`src/rtl/lcd_pkg.sv`:
```
// Shared LCD bus definitions: command bytes, arbiter state encoding and the
// registered output word, plus helpers that build NOP/command words.
package lcd_pkg;

    localparam logic [7:0] FUNC_SET   = 8'h38;
    localparam logic [7:0] DISP_ON    = 8'h0C;
    localparam logic [7:0] ENTRY_MODE = 8'h06;
    localparam logic [7:0] CLEAR      = 8'h01;
    localparam logic [7:0] IDLE_WORD  = 8'h02;

    typedef enum logic [1:0] {
        ST_INIT,
        ST_CLEAR,
        ST_RUN,
        ST_IDLE
    } state_t;

    typedef struct packed {
        logic       rw;
        logic       rs;
        logic [7:0] data;
        logic       e;
    } lcd_word_t;

    function automatic lcd_word_t lcd_nop(input logic [7:0] idle);
        lcd_word_t w;
        w.rw   = 1'b1;
        w.rs   = 1'b1;
        w.data = idle;
        w.e    = 1'b0;
        return w;
    endfunction

    function automatic lcd_word_t lcd_cmd(input logic [7:0] c);
        lcd_word_t w;
        w.rw   = 1'b0;
        w.rs   = 1'b0;
        w.data = c;
        w.e    = 1'b1;
        return w;
    endfunction

    function automatic logic [7:0] init_cmd(input logic [1:0] step);
        logic [7:0] c;
        case (step)
            2'd0:    c = FUNC_SET;
            2'd1:    c = DISP_ON;
            2'd2:    c = ENTRY_MODE;
            default: c = CLEAR;
        endcase
        return c;
    endfunction

endpackage

```
`src/rtl/lcd_bus_arbiter_onehot.sv`:
```
// One-hot select decoder: index of the set bit plus a flag that exactly one
// bit is set. Index is meaningless when valid is low.
module onehot_to_index #(
    parameter int N     = 4,
    parameter int IDX_W = (N > 1) ? $clog2(N) : 1
) (
    input  logic [N-1:0]     sel,
    output logic [IDX_W-1:0] idx,
    output logic             valid
);

    // clearing the lowest set bit leaves zero only for a single-bit value
    assign valid = (sel != '0) && ((sel & (sel - N'(1))) == '0);

    always_comb begin
        idx = '0;
        for (int i = 0; i < N; i++) begin
            if (sel[i]) idx = idx | IDX_W'(i);
        end
    end

endmodule

```
`src/rtl/lcd_bus_arbiter.sv`:
```
// Character-LCD write-bus owner: power-on init, clear on every mode change,
// then registered pass-through of the requester selected by one-hot MODE.
module lcd_bus_arbiter #(
    parameter int         N_REQ      = 4,
    parameter int         CLEAR_WAIT = 2,
    parameter logic [7:0] IDLE_WORD  = lcd_pkg::IDLE_WORD
) (
    input  logic                       CLK,
    input  logic                       RESET,
    input  logic [N_REQ-1:0]           MODE,
    input  logic [N_REQ-1:0]           REQ_RW,
    input  logic [N_REQ-1:0]           REQ_RS,
    input  logic [8*N_REQ-1:0]         REQ_DATA,
    output logic                       LCD_RW,
    output logic                       LCD_RS,
    output logic [7:0]                 LCD_DATA,
    output logic                       LCD_E,
    output logic                       BUSY,
    output logic [$clog2(N_REQ)-1:0]   GRANT
);
    import lcd_pkg::*;

    localparam int         IDX_W     = $clog2(N_REQ);
    localparam logic [3:0] WAIT_LAST = 4'(CLEAR_WAIT);

    state_t                     state, state_nx;
    logic [1:0]                 step, step_nx;
    logic [3:0]                 wcnt, wcnt_nx;
    logic [N_REQ-1:0]           cur_mode, cur_mode_nx;
    lcd_word_t                  word_nx;
    logic                       busy_nx;
    logic [IDX_W-1:0]           grant_nx;
    logic [IDX_W-1:0]           mode_idx;
    logic                       mode_ok;
    logic [N_REQ-1:0][7:0]      req_data;

    assign req_data = REQ_DATA;

    // Wherever the index is consumed, MODE equals cur_mode, so one decoder suffices.
    onehot_to_index #(.N(N_REQ), .IDX_W(IDX_W)) u_mode_dec (
        .sel   (MODE),
        .idx   (mode_idx),
        .valid (mode_ok)
    );

    always_comb begin
        state_nx    = state;
        step_nx     = step;
        wcnt_nx     = wcnt;
        cur_mode_nx = cur_mode;
        word_nx     = lcd_nop(IDLE_WORD);
        busy_nx     = 1'b0;
        grant_nx    = '0;
        case (state)
            ST_INIT: begin
                busy_nx = 1'b1;
                // wcnt==0 is the command phase, nonzero counts the settle NOPs
                if (wcnt == 4'd0) begin
                    word_nx = lcd_cmd(init_cmd(step));
                    if (step == 2'd3) wcnt_nx = 4'd1;
                    else              step_nx = step + 2'd1;
                end else if (wcnt != WAIT_LAST) begin
                    wcnt_nx = wcnt + 4'd1;
                end else begin
                    wcnt_nx     = 4'd0;
                    cur_mode_nx = MODE;
                    state_nx    = mode_ok ? ST_RUN : ST_IDLE;
                end
            end
            ST_CLEAR: begin
                busy_nx = 1'b1;
                if (MODE != cur_mode) begin
                    word_nx     = lcd_cmd(CLEAR);
                    cur_mode_nx = MODE;
                    wcnt_nx     = 4'd1;
                end else if (wcnt != WAIT_LAST) begin
                    wcnt_nx = wcnt + 4'd1;
                end else begin
                    wcnt_nx  = 4'd0;
                    state_nx = mode_ok ? ST_RUN : ST_IDLE;
                end
            end
            ST_RUN: begin
                if (MODE != cur_mode) begin
                    word_nx     = lcd_cmd(CLEAR);
                    busy_nx     = 1'b1;
                    cur_mode_nx = MODE;
                    wcnt_nx     = 4'd1;
                    state_nx    = ST_CLEAR;
                end else begin
                    word_nx.rw   = REQ_RW[mode_idx];
                    word_nx.rs   = REQ_RS[mode_idx];
                    word_nx.data = req_data[mode_idx];
                    word_nx.e    = ~REQ_RW[mode_idx];
                    grant_nx     = mode_idx;
                end
            end
            ST_IDLE: begin
                // invalid-to-invalid changes just track MODE without a clear
                cur_mode_nx = MODE;
                if (mode_ok) begin
                    word_nx  = lcd_cmd(CLEAR);
                    busy_nx  = 1'b1;
                    wcnt_nx  = 4'd1;
                    state_nx = ST_CLEAR;
                end
            end
        endcase
    end

    always_ff @(posedge CLK or negedge RESET) begin
        if (!RESET) begin
            state    <= ST_INIT;
            step     <= 2'd0;
            wcnt     <= 4'd0;
            cur_mode <= '0;
            LCD_RW   <= 1'b1;
            LCD_RS   <= 1'b1;
            LCD_DATA <= IDLE_WORD;
            LCD_E    <= 1'b0;
            BUSY     <= 1'b1;
            GRANT    <= '0;
        end else begin
            state    <= state_nx;
            step     <= step_nx;
            wcnt     <= wcnt_nx;
            cur_mode <= cur_mode_nx;
            LCD_RW   <= word_nx.rw;
            LCD_RS   <= word_nx.rs;
            LCD_DATA <= word_nx.data;
            LCD_E    <= word_nx.e;
            BUSY     <= busy_nx;
            GRANT    <= grant_nx;
        end
    end

endmodule

```
`config.mk`:
```
export PLATFORM = asap7
export DESIGN_NAME = lcd_bus_arbiter
export DESIGN_NICKNAME = d
export VERILOG_FILES = /design/src/rtl/lcd_pkg.sv /design/src/rtl/lcd_bus_arbiter_onehot.sv /design/src/rtl/lcd_bus_arbiter.sv
export SDC_FILE = /design/constraint.sdc
export NUM_CORES = 1
export LEC_CHECK = 0
export BUFFER_PORTS_ARGS = -buffer_cell BUFx2_ASAP7_75t_R
export CELL_PAD_IN_SITES_DETAIL_PLACEMENT = 2
export CELL_PAD_IN_SITES_GLOBAL_PLACEMENT = 2
export CORE_AREA = 2 2 11.2 11.4
export CORNER = TC
export CTS_CLUSTER_DIAMETER = 20
export DETAILED_ROUTE_END_ITERATION = 16
export DIE_AREA = 0 0 13.2 13.4
export GPL_TIMING_DRIVEN = 0
export PLACE_DENSITY_LB_ADDON = 0.1
export SLEW_MARGIN = 20
export SYNTH_ARGS = -nofsm -noshare
export SYNTH_HDL_FRONTEND = slang
export SYNTH_SLANG_ARGS = --single-unit
```
`constraint.sdc`:
```
# times in ps, capacitances in fF
create_clock -name CLK -period 365 [get_ports CLK]
set_clock_uncertainty 5 [all_clocks]
set_input_delay 73 -clock CLK [delete_from_list [all_inputs] [get_ports CLK]]
set_output_delay 73 -clock CLK [all_outputs]
set_load 10 [all_outputs]
```
### Yosys cells after proc, flatten, opt, wreduce, memory -nomap -nowiden

Index checks and enable logic that the tools add are counted.

| cells by class | value |
|---|---|
| add/sub/neg operators | 3 |
| $lt $le $gt $ge | 1 |
| eq/ne operators | 15 |
| mux-type cells | 38 |
| bitwise gates (word level) | 3 |
| reduce and logical (&&, ||, !) cells | 12 |

Operator list:

| operator | number |
|---|---|
| $mux W11 | 4 |
| $pmux W11 S4 | 1 |
| $mux W4 | 9 |
| $mux W2 | 9 |
| $pmux W6 S3 | 1 |
| $bmux W8 S2 | 1 |
| $pmux W4 S4 | 1 |
| $pmux W4 S3 | 1 |
| $ne A2 B2 Y1 const B | 5 |
| $reduce_and A3 Y1 | 3 |
| $eq A2 B2 Y1 const B | 4 |
| $logic_not A4 Y1 | 2 |
| $mux W8 | 1 |
| $pmux W2 S4 | 1 |
| $mux W1 | 6 |
| $add A4 B1 Y4 const B | 1 |
| $and A4 B4 Y4 | 1 |
| $bmux W1 S2 | 2 |
| $eq A2 B1 Y1 const B | 2 |
| $logic_not A2 Y1 | 2 |
| $ne A4 B2 Y1 const B | 1 |
| $ne A4 B4 Y1 | 1 |
| $reduce_and A4 Y1 | 1 |
| $reduce_bool A4 Y1 | 1 |
| other kinds (9) | 11 |

| storage, ports and cells | value |
|---|---|
| bits in registers | 26 |
| output and inout bits | 14 |
| word-level logic and storage cells | 82 |

### Logic depth before layout (Yosys ltp)

Gate-level depths: netlist of the first run.

| logic depth | value |
|---|---|
| depth after elaboration | 8 |
| gate-level depth with buffers | 8 |
| mapped depth without buffers | 5 |

### Hierarchy

From an unflattened synthesis of the first run, not the netlist that was laid out.

| second synthesis, totals | value |
|---|---|
| cell total of the unflattened synthesis | 228 |
| area total of the unflattened synthesis | 29.408 sq um |

Modules (own cells, without submodules):

| module | instances | cells each | area each (sq um) |
|---|---|---|---|
| lcd_bus_arbiter | 1 | 219 | 28.460 |
| onehot_to_index | 1 | 9 | 0.948 |

### Worst setup path after synthesis of the first run

Ideal clock, no wire load.

| path | value |
|---|---|
| path kind | input to register |
| start | input MODE[2] |
| end | register wcnt[2] |
| library setup time | 28.5 ps |
| arrival time | 257.4 ps |
| required time | 331.5 ps |
| setup slack | 74.1 ps |
| cell stages on the path | 6 |
| cells stage by stage | BUFx6f > OR4x1 > OA211x2 > BUFx6f > OR5x1 > AOI22x1 |

| on the way | value |
|---|---|
| word-level cells in the longest chain between the ends | 6 |
| elaborated cells between the ends (all ways) | 11 |
| those cells by class | add/sub (1); eq/ne (3); mux (2); bitwise (1); reduce/logical (4) |

RTL lines:

| what | line | text |
|---|---|---|
| from (decl) | lcd_bus_arbiter.sv:10 | `input logic [N_REQ-1:0] MODE,` |
| $sub A4 B1 Y4 | lcd_bus_arbiter_onehot.sv:13 | `assign valid = (sel != '0) && ((sel & (sel - N'(1))) == '0);` |
| $and A4 B4 Y4 | lcd_bus_arbiter_onehot.sv:13 |  |
| $logic_not A4 Y1 | lcd_bus_arbiter_onehot.sv:13 |  |
| $logic_and A1 B1 Y1 | lcd_bus_arbiter_onehot.sv:13 |  |
| $ne A2 B2 Y1 (no line) | -- |  |
| $reduce_and A3 Y1 (no line) | -- |  |
| to (signal assigned) | lcd_bus_arbiter.sv:126 | `wcnt <= wcnt_nx;` |
| to (decl) | lcd_bus_arbiter.sv:28 | `logic [3:0] wcnt, wcnt_nx;` |

Parallel ways exist; a longest one is shown, timed or not.
A chain may end at the register's enable or synchronous reset.

### Worst setup path in the final report of the first run

| path | value |
|---|---|
| start | register cur_mode[1] |
| end | register wcnt[3] |

| on the way | value |
|---|---|
| word-level cells in the longest chain between the ends | 3 |
| elaborated cells between the ends (all ways) | 5 |
| those cells by class | eq/ne (2); mux (2); reduce/logical (1) |

RTL lines:

| what | line | text |
|---|---|---|
| from (decl) | lcd_bus_arbiter.sv:29 | `logic [N_REQ-1:0] cur_mode, cur_mode_nx;` |
| from (signal assigned) | lcd_bus_arbiter.sv:127 | `cur_mode <= cur_mode_nx;` |
| $ne A4 B4 Y1 * | lcd_bus_arbiter.sv:72, lcd_bus_arbiter.sv:84 |  |
| $mux W4 / $ne A2 B2 Y1 (equally long branches) | -- |  |
| $pmux W4 S4 / $reduce_and A3 Y1 (equally long branches) | -- |  |

Every way passes the cells marked *; elsewhere a longest branch is shown, timed or not.

==> out/metrics.cfg, run 1 <==
[critical_path]
max_stage_delay_ps = 81
r2r_slack_ps = 71
required_ps = 402
path_class = flop to flop
r2r_cells = 7
startpoint_type = flop
timing.rr.end = wcnt[3]
crit_path_frequent_cell = BUFx6f
r2r-start = cur_mode[1]
cp-end-kind = flop
crit_arrival_ps = 330
worstPathMaxFanout = 10
crit_slowest_cell = DFFASRHQNx1
path_cells = XOR2x2 -> AND4x2 -> BUFx6f -> AND3x4 -> BUFx6f -> OR4x1 -> AO22x2

[floorplanning]
rows = 34
die_height_um = 13.4
core_um2 = 83.8
initial_core_util = 0.329
dieArea_um2 = 177
die_w_um = 13.2
ios = 60

[flow_run]
max_cap_violations = 0

[timing]
post-route-period-util = 0.805
fmax_mhz = 3400
tightest_slew_ps = 125
fin_setup_tns_ps = 0
maxSlewViolCount = 0
hold_violations = 0
rsz0062_at_grt = no
setup_viol = 0
hold-worst-slack_ps = 24.4
period_needed_ps = 294
slew_headroom = 0.609
worst_slack_ps = 71.2

[cts]
htree_levels = 1
cts-root-buf = BUFx2
clkSinkCount = 26
clkTransAtPathRegs_ps = 45
postCtsSetupBuffers = 0
cts_tree = built
cts_resized = 0
insertion_delay_ps = 51
hold_buffers = 0
cts_buffer_depth = 2
cts_buffers = 3

[power]
p_leak_uw = 0.0266
internal_power_uw = 262
seqPwrFrac = 0.297
p_sw_uw = 197
ir_worst_vdd_mv = 2.96
switching_share = 0.430
clkPwrFrac = 0.095
comb_power_share = 0.608
power_density_mw_per_mm2 = 13000

[detailed_routing]
wl_m3_um = 321
vias = 2138
antenna_left = 0
wirelength_um = 694
wl_m4_um = 53
remaining_drc_errors = 0
firstDrtPassIters = 3
wl_m2_um = 251
via_per_inst = 5.86
avgRoutedWirePerCell_um = 1.90
first_iter_violations = 25

[cells_and_area]
n_antenna_cell = 0
final_nets = 344
final_cells = 365
layout_commonest_cell = BUFx2
area_delta_synth_final_pct = 27.9
final_cell_mix = BUFx2 (66), AND2x2 (27), DFFASRHQNx1 (26), TIEHIx1 (26), INVx1 (24)
fin_area_um2 = 35.3
drive_gt1_frac = 0.478
nFillCells = 572

[yosys]
synthCells = 210
ys_seq_area_frac = 0.357
synth_top_area_cell = DFFASRHQNx1
synth.area.top_cells = DFFASRHQNx1 (36%), AND2x2 (8.6%), AO21x1 (7.3%)
ys_types = 38
synth_area_um2 = 27.6
ys_ff_latch = 26
synth_warnings = 1
synth_top_area_frac = 0.357
syn_area_per_cell_um2 = 0.131

[global_routing]
grt_pass1_wl_um = 1090
grt.total_usage = 0.0478
grt_max_degree = 27
grt_pass1_vias = 2232
globalRoute.totalOverflow = 0

[min_path]
hp-class = primary input to asynchronous set/reset pin

[placed_design]
dp_slack_ps = 41.6
numPortBuffers = 58
dpl-instance-area_um2 = 34.9
placed_cells = 361
gp_congestion = 0.524
detailed_place_hpwl_um = 583

[outcome]
outcome = finished, final reports clean

==> state kept, by name (all words and copies together) (netlist names) <==
name      flops
BUSY          1
GRANT         2
LCD_DATA      8
LCD_E         1
LCD_RS        1
LCD_RW        1
cur_mode      4
state         2
step          2
wcnt          4
==> worst max path at each step <==
| stage | start | endpoint | slack [ps] | cells past startpoint |
|---|---|---|---|---|
| finish | cur_mode[1] | wcnt[3] | 71 | 7 |
| global route | cur_mode[1] | wcnt[3] | 64 | 7 |
| CTS | cur_mode[1] | wcnt[3] | 70 | 7 |
| detailed placement | MODE[1] | wcnt[2] | 42 | 7 |
| global placement | MODE[1] | wcnt[2] | 44 | 7 |
| floorplan | MODE[2] | wcnt[2] | 74 | 6 |
==> worst max-delay path, delay by kind of cell, from the launching register on <==
| family | cells | cell delay [ps] |
|---|---|---|
| compound gates | 1 | 21 |
| flops | 1 | 81 |
| simple gates | 3 | 88 |
| buf+inv | 2 | 46 |
| xor+xnor | 1 | 41 |
==> layout make-up <==
type	count	area (µm²)	share of cell area
well taps	68	1.98	0.0562
plain buffers	14	1.50	0.0426
multi-input cells	144	15.1	0.427
flip-flops and latches	26	9.86	0.279
repair buffers	58	4.23	0.120
tie cells	26	1.14	0.0322
inverters	25	1.11	0.0314
clock buffers	4	0.394	0.0112
==> Yosys cell counts (all sizes together) <==
master,number
NAND2,10
OR2,4
XNOR2,5
AND2,27
NOR2,5
AND3,8
XOR2,5
OAI22,1
BUF,14
AO32,2
OR4,2
NOR3,1
OA22,1
AO22,1
AO21,24
AOI21,4
AOI22,2
OR3,11
OA31,1
NAND3,1
AND4,2
OAI21,6
TIEHI,1
INV,25
DFFASRHQN,26
OR5,2
OA211,12
OA21,7
==> routing by layer <==
metal	share of wire	GRT usage	vias up
M1	-	-	853
M2	0.36	0.0865	1154
M3	0.46	0.0953	84
M4	0.076	0.0221	45
M5	0.098	0.0310	2
M6	0	0	0
M7	0	0	-
==> kinds of logic (layout without fill, tap and decap cells) <==
kind of cell              Yosys count  count (layout)  synth area share
xor gates and xnor gates           10              10            0.0592
buffers and inverters              39             101            0.0947
and+or+nand+nor                    73              73             0.249
AOI/OAI and AO/OA                  61              61             0.238
DFF                                26              26             0.357
other                               1              26           0.00159
==> power by group through the flow <==
stage               Combinational (µW)  Sequential (µW)  Clock (µW)
detailed placement                 282              140           0
global route                       293              139        46.7
floorplan                          241              136           0
CTS                                282              137        44.7
global placement                   279              140           0
finish                             279              136        43.5
==> stage by stage <==
step / util / power, µW
2_1_floorplan: - / 377
3_3_place_gp: 0.416 / 419
3_5_place_dp: 0.416 / 422
4_1_cts: 0.421 / 464
5_1_grt: 0.421 / 479
6_report: 0.421 / 459
Power figures use the tool's default switching activity.
==> inputs of run 2 (changes only) <==
--- a/config.mk
+++ b/config.mk
@@ -5,14 +5,15 @@
 export SDC_FILE = /design/constraint.sdc
 export NUM_CORES = 1
 export LEC_CHECK = 0
+export ABC_AREA = 1
 export BUFFER_PORTS_ARGS = -buffer_cell BUFx2_ASAP7_75t_R
 export CELL_PAD_IN_SITES_DETAIL_PLACEMENT = 2
 export CELL_PAD_IN_SITES_GLOBAL_PLACEMENT = 2
-export CORE_AREA = 2 2 11.2 11.4
+export CORE_AREA = 2 2 12.1 12.3
 export CORNER = TC
 export CTS_CLUSTER_DIAMETER = 20
 export DETAILED_ROUTE_END_ITERATION = 16
-export DIE_AREA = 0 0 13.2 13.4
+export DIE_AREA = 0 0 14.1 14.3
 export GPL_TIMING_DRIVEN = 0
 export PLACE_DENSITY_LB_ADDON = 0.1
 export SLEW_MARGIN = 20
==> constraint.sdc (replaced) <==
# times in ps, capacitances in fF
create_clock -name CLK -period 240 [get_ports CLK]
set_clock_uncertainty 5 [all_clocks]
set_input_delay 48 -clock CLK [delete_from_list [all_inputs] [get_ports CLK]]
set_output_delay 48 -clock CLK [all_outputs]
set_load 10 [all_outputs]
==> run 2 against run 1 <==
Against the previous run:
- the flow now finishes with violations (setup timing)
- power grew 90%
- flip-flop and latch count did not move
- final cell count grew 15%
- largest power group unchanged
==> out/metrics.cfg, run 2 <==
[outcome]
outcome = finished, violations left  ; was finished, final reports clean
violations = setup timing

[critical_path]
r2r_slack_ps = -0.4  ; was 71 ps
cp-end-kind = flop  ; unchanged
path_cells = XOR2x1 -> NAND2x2 -> NOR2x2 -> AOI211x1 -> OAI21x1  ; was XOR2x2 -> AND4x2 -> BUFx6f -> AND3x4 -> BUFx6f -> OR4x1 -> AO22x2
required_ps = 272  ; was 402 ps
crit_arrival_ps = 273  ; was 330 ps
r2r_cells = 5  ; was 7
worstPathMaxFanout = 5  ; was 10
crit_slowest_cell = DFFASRHQNx1  ; unchanged
r2r-start = cur_mode[3]  ; was cur_mode[1]
timing.rr.end = wcnt[3]  ; unchanged
max_stage_delay_ps = 79  ; was 81 ps
startpoint_type = flop  ; unchanged
path_class = flop to flop  ; unchanged

[detailed_routing]
via_per_inst = 5.48  ; was 5.86
avgRoutedWirePerCell_um = 1.83  ; was 1.90 µm
antenna_left = 0  ; unchanged
vias = 2292  ; was 2138
remaining_drc_errors = 0  ; unchanged
wirelength_um = 763  ; was 694 µm
firstDrtPassIters = 2  ; was 3
first_iter_violations = 21  ; was 25

[global_routing]
grt_pass1_wl_um = 1240  ; was 1090 µm
grt_pass1_vias = 2384  ; was 2232
grt.total_usage = 0.0480  ; was 0.0478
globalRoute.totalOverflow = 0  ; unchanged
grt_max_degree = 27  ; unchanged

[power]
p_sw_uw = 431  ; was 197 µW
seqPwrFrac = 0.235  ; was 0.297
internal_power_uw = 441  ; was 262 µW
ir_worst_vdd_mv = 5.65  ; was 2.96 mV
p_leak_uw = 0.0311  ; was 0.0266 µW
total_power_uw = 872  ; was 459 µW
comb_power_share = 0.701  ; was 0.608
clkPwrFrac = 0.064  ; was 0.095
switching_share = 0.495  ; was 0.430
power_density_mw_per_mm2 = 21000  ; was 13000 mW/mm²

[floorplanning]
die_height_um = 14.3  ; was 13.4 µm
rows = 37  ; was 34
die_w_um = 14.1  ; was 13.2 µm
dieArea_um2 = 202  ; was 177 µm²
ios = 60  ; unchanged
core_um2 = 100  ; was 83.8 µm²
initial_core_util = 0.306  ; was 0.329

[timing]
rsz0062_at_grt = yes  ; was no
slew_headroom = 0.587  ; was 0.609
post-route-period-util = 1.00  ; was 0.805
worst_slack_ps = -0.387  ; was 71.2 ps
fmax_mhz = 4160  ; was 3400 MHz
tightest_slew_ps = 132  ; was 125 ps
fin_setup_tns_ps = -0.671  ; was 0 ps
hold_violations = 0  ; unchanged
setup_viol = 2  ; was 0
maxSlewViolCount = 0  ; unchanged
period_needed_ps = 240  ; was 294 ps

[yosys]
synth_comb_area_leader = compound AO/OA/AOI/OAI gates  ; was simple AND/OR/NAND/NOR gates
synthAdderAreaFrac = 0  ; unchanged
synth_top_area_cell = DFFASRHQNx1  ; unchanged
synth_top_area_frac = 0.321  ; was 0.357
synth_ff_type = DFFASRHQNx1  ; unchanged
ys_ff_latch = 26  ; unchanged
synth-compound-area-share = 0.297  ; was 0.238
syn_area_per_cell_um2 = 0.131  ; about the same
ys_seq_area_frac = 0.321  ; was 0.357
synthCells = 235  ; was 210
synth_warnings = 1  ; unchanged
synth_xor_area_frac = 0.0698  ; was 0.0592
ys_types = 28  ; was 38
synth_area_um2 = 30.7  ; was 27.6 µm²
async_flop_share = 1.00  ; unchanged
synth.top_cells.by_count = INVx1 (37), OAI21x1 (28), DFFASRHQNx1 (26), NOR2x1 (22)  ; was AND2x2 (27), DFFASRHQNx1 (26), INVx1 (24), AO21x1 (23), OA211x2 (12)
synth.area.top_cells = DFFASRHQNx1 (32%), OAI21x1 (11%), OA21x2 (6.3%)  ; was DFFASRHQNx1 (36%), AND2x2 (8.6%), AO21x1 (7.3%)
yosys.area_share.simple = 0.216  ; was 0.249
yosysMostFrequentCell = INVx1  ; was AND2x2

[cts]
htree_levels = 1  ; unchanged
cts-root-buf = BUFx2  ; unchanged
insertion_delay_ps = 53  ; was 51 ps
cts_buffer_depth = 2  ; unchanged
cts_buffers = 3  ; unchanged
cts_tree = built  ; unchanged
clkTransAtPathRegs_ps = 44  ; was 45 ps
clkSinkCount = 26  ; unchanged

[min_path]
hold_depth = 3
hold_end = cur_mode[2]
min_from = MODE[2]
hp-class = primary input to flop  ; was primary input to asynchronous set/reset pin

[cells_and_area]
nFillCells = 668  ; was 572
n_antenna_cell = 0  ; unchanged
fin_area_um2 = 41.5  ; was 35.3 µm²
drive_gt1_frac = 0.453  ; was 0.478
final-seq-area_um2 = 9.86  ; unchanged
final_nets = 391  ; was 344
reg_top3 = LCD_DATA x8, cur_mode x4, wcnt x4  ; unchanged
area_delta_synth_final_pct = 35.1  ; was 27.9%
final_cells = 418  ; was 365
final_cell_mix = BUFx2 (62), INVx1 (31), OAI21x1 (28)  ; was BUFx2 (66), AND2x2 (27), DFFASRHQNx1 (26), TIEHIx1 (26), INVx1 (24)
regMostFlops = LCD_DATA  ; unchanged
multi_input_area_um2 = 18.5  ; was 15.1 µm²
largest_register_ffs = 8  ; unchanged
layout_commonest_cell = BUFx2  ; unchanged

[placed_design]
dpl-instance-area_um2 = 38.0  ; was 34.9 µm²
gp_congestion = 0.564  ; was 0.524
numPortBuffers = 55  ; was 58
detailed_place_hpwl_um = 642  ; was 583 µm
placed_cells = 389  ; was 361

[flow_run]
max_cap_violations = 0  ; unchanged

[run 2: power by group through the flow]
| stage | clock, µW | sequential [µW] | combinational [µW] |
|---|---|---|---|
| detailed placement | 0 | 214 | 512 |
| CTS | 58.5 | 203 | 567 |
| finish | 55.8 | 205 | 611 |
| floorplan | 0 | 210 | 440 |
| global placement | 0 | 213 | 507 |
| global route | 62.2 | 208 | 647 |
[run 2: cell type report]
cell class	count	area share
Tie cell	26	0.0274
Clock buffer	3	0.00527
Inverter	40	0.0464
Clock inverter	1	0.00176
Buffer	10	0.0270
Multi-Input combinational cell	158	0.447
Sequential cell	26	0.237
Timing Repair Buffer	80	0.156
Tap cell	74	0.0520
[run 2: metrics by stage]
| step | setup slack [ps] | hold slack (ps) | util |
|---|---|---|---|
| after CTS | -6.40 | 0.203 | 0.400 |
| final | -0.387 | 8.81 | 0.414 |
| after global placement | -42.1 | 58.0 | 0.379 |
| after floorplan | -18.7 | 16.3 | - |
| after global routing | -10.7 | 7.11 | 0.414 |
| after detailed placement | -45.3 | 58.6 | 0.379 |
[run 2: per-layer routing]
| metal | up-vias | wire (µm) | part of all wire | track usage |
|---|---|---|---|---|
| M1 | 940 | - | - | - |
| M2 | 1232 | 287 | 0.38 | 0.0963 |
| M3 | 84 | 345 | 0.45 | 0.0872 |
| M4 | 36 | 66 | 0.087 | 0.0245 |
| M5 | 0 | 63 | 0.083 | 0.0289 |
| M6 | 0 | 0 | 0 | 0 |
| M7 | - | 0 | 0 | 0 |
[run 2: how the worst max path moves through the flow]
stage | endpoint | slack [ps] | cells after the start | from
6_report | wcnt[3] | -0.4 | 5 | cur_mode[3]
5_1_grt | wcnt[2] | -11 | 5 | cur_mode[0]
4_1_cts | wcnt[2] | -6 | 5 | cur_mode[3]
3_5_place_dp | cur_mode[0] | -45 | 6 | state[1]
3_3_place_gp | cur_mode[0] | -42 | 6 | state[1]
2_1_floorplan | cur_mode[0] | -19 | 6 | state[1]
[run 2: repair_timing]
item | 4_1_cts | 5_1_grt
hold buffers | 0 | 1
hold endpoints to repair | 0 | 2
setup endpoints to repair | 23 | 20
setup buffers | 15 | 9
gates resized for setup | 12 | 7
pin swaps | 10 | 22
[run 2: logic make-up (layout without fill, tap and decap cells)]
group           Yosys count  in the layout
compound gates           81             81
xor+xnor                 13             13
buf+inv                  50            134
flops                    26             26
other cells               1             26
simple gates             64             64
[run 2: critical path: cells and delay by family, from the launching register on]
| family | cells | cell delay [ps] |
|---|---|---|
| AOI/OAI and AO/OA | 2 | 63 |
| and+or+nand+nor | 2 | 42 |
| DFF | 1 | 79 |
| xor gates and xnor gates | 1 | 33 |
==> inputs of run 3 (changes only) <==
--- a/config.mk
+++ b/config.mk
@@ -9,14 +9,16 @@
 export BUFFER_PORTS_ARGS = -buffer_cell BUFx2_ASAP7_75t_R
 export CELL_PAD_IN_SITES_DETAIL_PLACEMENT = 2
 export CELL_PAD_IN_SITES_GLOBAL_PLACEMENT = 2
-export CORE_AREA = 2 2 12.1 12.3
+export CORE_AREA = 2 2 12 12.2
 export CORNER = TC
 export CTS_CLUSTER_DIAMETER = 20
 export DETAILED_ROUTE_END_ITERATION = 16
-export DIE_AREA = 0 0 14.1 14.3
+export DIE_AREA = 0 0 14 14.2
 export GPL_TIMING_DRIVEN = 0
 export PLACE_DENSITY_LB_ADDON = 0.1
 export SLEW_MARGIN = 20
 export SYNTH_ARGS = -nofsm -noshare
 export SYNTH_HDL_FRONTEND = slang
+export SYNTH_HIERARCHICAL = 1
+export SYNTH_MINIMUM_KEEP_SIZE = 0
 export SYNTH_SLANG_ARGS = --single-unit
==> run 3 against run 2 <==
Against the previous run:
- the flow still finishes with violations (setup timing)
- first-iteration DRC count is 62% lower
- power decreased by 37%
- via count rose by 1.6%
- final cell count shrank 3.1%
- area after synthesis fell by 2.5%
- non-clock buffer count down 8
- hold slack gained 3.2 ps
- critical path type unchanged
==> out/metrics.cfg, run 3 <==
[outcome]
outcome = finished, violations left  ; unchanged
violations = setup timing  ; unchanged

[cts]
cts_tree = built  ; unchanged
cts_buffer_depth = 2  ; unchanged
clkTransAtPathRegs_ps = 54  ; was 44 ps
insertion_delay_ps = 55  ; was 53 ps
cts-root-buf = BUFx2  ; unchanged
htree_levels = 1  ; unchanged
cts_buffers = 3  ; unchanged
clkSinkCount = 26  ; unchanged

[timing]
hold_violations = 0  ; unchanged
slew_headroom = 0.587  ; about the same
period_needed_ps = 242  ; was 240 ps
rsz0062_at_grt = yes  ; unchanged
post-route-period-util = 1.01  ; was 1.00
fin_setup_tns_ps = -4.23  ; was -0.671 ps
hold-worst-slack_ps = 12.0  ; was 8.81 ps
tightest_slew_ps = 132  ; about the same
fmax_mhz = 4140  ; was 4160 MHz
maxSlewViolCount = 0  ; unchanged
worst_slack_ps = -1.79  ; was -0.387 ps
setup_viol = 3  ; was 2

[cells_and_area]
final_cell_mix = BUFx2 (68), INVx1 (32), DFFASRHQNx1 (26), TIEHIx1 (26), OA21x2 (26)  ; was BUFx2 (62), INVx1 (31), OAI21x1 (28)
drive_gt1_frac = 0.465  ; was 0.453
regMostFlops = LCD_DATA  ; unchanged
nFillCells = 675  ; was 668
final-seq-area_um2 = 9.86  ; unchanged
layout_commonest_cell = BUFx2  ; unchanged
multi_input_area_um2 = 17.9  ; was 18.5 µm²
reg_top3 = LCD_DATA x8, cur_mode x4, wcnt x4  ; unchanged
final_nets = 378  ; was 391
n_antenna_cell = 0  ; unchanged
final_cells = 405  ; was 418
area_delta_synth_final_pct = 32.6  ; was 35.1%
largest_register_ffs = 8  ; unchanged

[detailed_routing]
first_iter_violations = 8  ; was 21
avgRoutedWirePerCell_um = 1.93  ; was 1.83 µm
remaining_drc_errors = 0  ; unchanged
wirelength_um = 781  ; was 763 µm
antenna_left = 0  ; unchanged
firstDrtPassIters = 2  ; unchanged
via_per_inst = 5.75  ; was 5.48
vias = 2329  ; was 2292

[global_routing]
grt.total_usage = 0.0480  ; about the same
grt_pass1_wl_um = 1200  ; was 1240 µm
use_m3 = 0.0910  ; was 0.0872
busiest_layer = M2  ; unchanged
grt_max_degree = 27  ; unchanged
grt_util_m2 = 0.0958  ; was 0.0963
grt_pass1_vias = 2378  ; was 2384
globalRoute.totalOverflow = 0  ; unchanged
use_m4 = 0.0224  ; was 0.0245

[yosys]
synth_xor_area_frac = 0.0706  ; was 0.0698
ys_types = 30  ; was 28
synth_area_um2 = 29.9  ; was 30.7 µm²
synth.area.top_cells = DFFASRHQNx1 (33%), OA21x2 (8.9%), OAI21x1 (8.2%)  ; was DFFASRHQNx1 (32%), OAI21x1 (11%), OA21x2 (6.3%)
synth_comb_area_leader = simple AND/OR/NAND/NOR gates  ; was compound AO/OA/AOI/OAI gates
synthAdderAreaFrac = 0  ; unchanged
synth_top_area_frac = 0.329  ; was 0.321
async_flop_share = 1.00  ; unchanged
syn_area_per_cell_um2 = 0.132  ; was 0.131 µm²
yosys.area_share.simple = 0.261  ; was 0.216
synthCells = 227  ; was 235
synth_top_area_cell = DFFASRHQNx1  ; unchanged
synth_ff_type = DFFASRHQNx1  ; unchanged
synth.top_cells.by_count = INVx1 (34), DFFASRHQNx1 (26), NOR2x1 (26), OA21x2 (26), OAI21x1 (21)  ; was INVx1 (37), OAI21x1 (28), DFFASRHQNx1 (26), NOR2x1 (22)
synth-compound-area-share = 0.257  ; was 0.297
ys_seq_area_frac = 0.329  ; was 0.321
synth_warnings = 33  ; was 1
ys_ff_latch = 26  ; unchanged
yosysMostFrequentCell = INVx1  ; unchanged

[floorplanning]
die_w_um = 14  ; was 14.1 µm
core_um2 = 99.3  ; was 100 µm²
dieArea_um2 = 199  ; was 202 µm²
initial_core_util = 0.302  ; was 0.306
die_height_um = 14.2  ; was 14.3 µm
rows = 37  ; unchanged
ios = 60  ; unchanged

[power]
power_density_mw_per_mm2 = 13900  ; was 21000 mW/mm²
ir_worst_vdd_mv = 4.18  ; was 5.65 mV
p_leak_uw = 0.0323  ; was 0.0311 µW

[min_path]
hp-class = primary input to asynchronous set/reset pin  ; was primary input to flop

[placed_design]
gp_congestion = 0.514  ; was 0.564
numPortBuffers = 59  ; was 55
placed_cells = 385  ; was 389
detailed_place_hpwl_um = 637  ; was 642 µm

[critical_path]
path_class = flop to flop  ; unchanged
required_ps = 277  ; was 272 ps
r2r_cells = 6  ; was 5
startpoint_type = flop  ; unchanged
crit_arrival_ps = 279  ; was 273 ps
cp-end-kind = flop  ; unchanged
worstPathMaxFanout = 4  ; was 5

[flow_run]
max_cap_violations = 0  ; unchanged

==> run 3: final timing paths <==
kind	startpoint	to	slack [ps]
setup / recovery	cur_mode[0]	LCD_DATA[6]	-2
hold / removal	RESET	LCD_DATA[5]	12
setup reg to reg	cur_mode[0]	LCD_DATA[6]	-2
hold reg to reg	wcnt[1]	wcnt[1]	66
max in group asynchronous	RESET	LCD_DATA[1]	155
min in group CLK	MODE[0]	cur_mode[0]	13
==> run 3: worst max-delay path: stages (launching register included) <==
cell and delay [ps]:
DFFASRHQNx1 79, XNOR2x2 42, NOR2x1 15, NAND2x2 19, NOR2x2 22, BUFx3 24
OA21x2 21
==> run 3: routing by layer <==
metal	part of all wire	wire length, µm	vias to the layer above
M1	-	-	906
M2	0.37	291	1270
M3	0.44	347	89
M4	0.073	57	60
M5	0.10	82	4
M6	0	0	0
M7	0	0	-
==> run 3: cells by family after synthesis <==
group / Yosys count
AND/OR/NAND/NOR: 73
buffers and inverters: 46
XOR/XNOR: 13
flip-flops: 26
other: 1
AO/OA/AOI/OAI: 68
==> run 3: layout make-up <==
| cell class | instances | share of cell area |
|---|---|---|
| Buffer | 7 | 0.0151 |
| Clock buffer | 3 | 0.00551 |
| Clock inverter | 1 | 0.00184 |
| Inverter | 39 | 0.0466 |
| Multi-Input combinational cell | 154 | 0.451 |
| Sequential cell | 26 | 0.248 |
| Tap cell | 74 | 0.0543 |
| Tie cell | 26 | 0.0286 |
| Timing Repair Buffer | 75 | 0.149 |
==> run 3: where the power goes <==
group / internal [µW] / switching, µW / leakage (µW)
Clock: 15.0 / 46.5 / 0.000281
Sequential: 136 / 19.9 / 0.00430
Combinational: 138 / 195 / 0.0277
==> run 3: what timing repair did <==
| action | in CTS | in global routing |
|---|---|---|
| setup buffers | 13 | 2 |
| hold endpoints to repair | 1 | 0 |
| resized for setup | 6 | 2 |
| hold buffers | 1 | 0 |
| pin swaps | 12 | 6 |
| setup endpoints to repair | 16 | 15 |
==> run 3: through the flow <==
stage / cell area [µm²] / power (µW) / utilization / worst slack, ps
2_1_floorplan: 31.1 / 405 / - / -1.56
3_3_place_gp: 37.5 / 457 / 0.378 / -42.3
3_5_place_dp: 37.5 / 459 / 0.378 / -42.7
4_1_cts: 39.5 / 551 / 0.398 / -5.38
5_1_grt: 39.7 / 573 / 0.400 / -11.1
6_report: 39.7 / 550 / 0.400 / -1.79
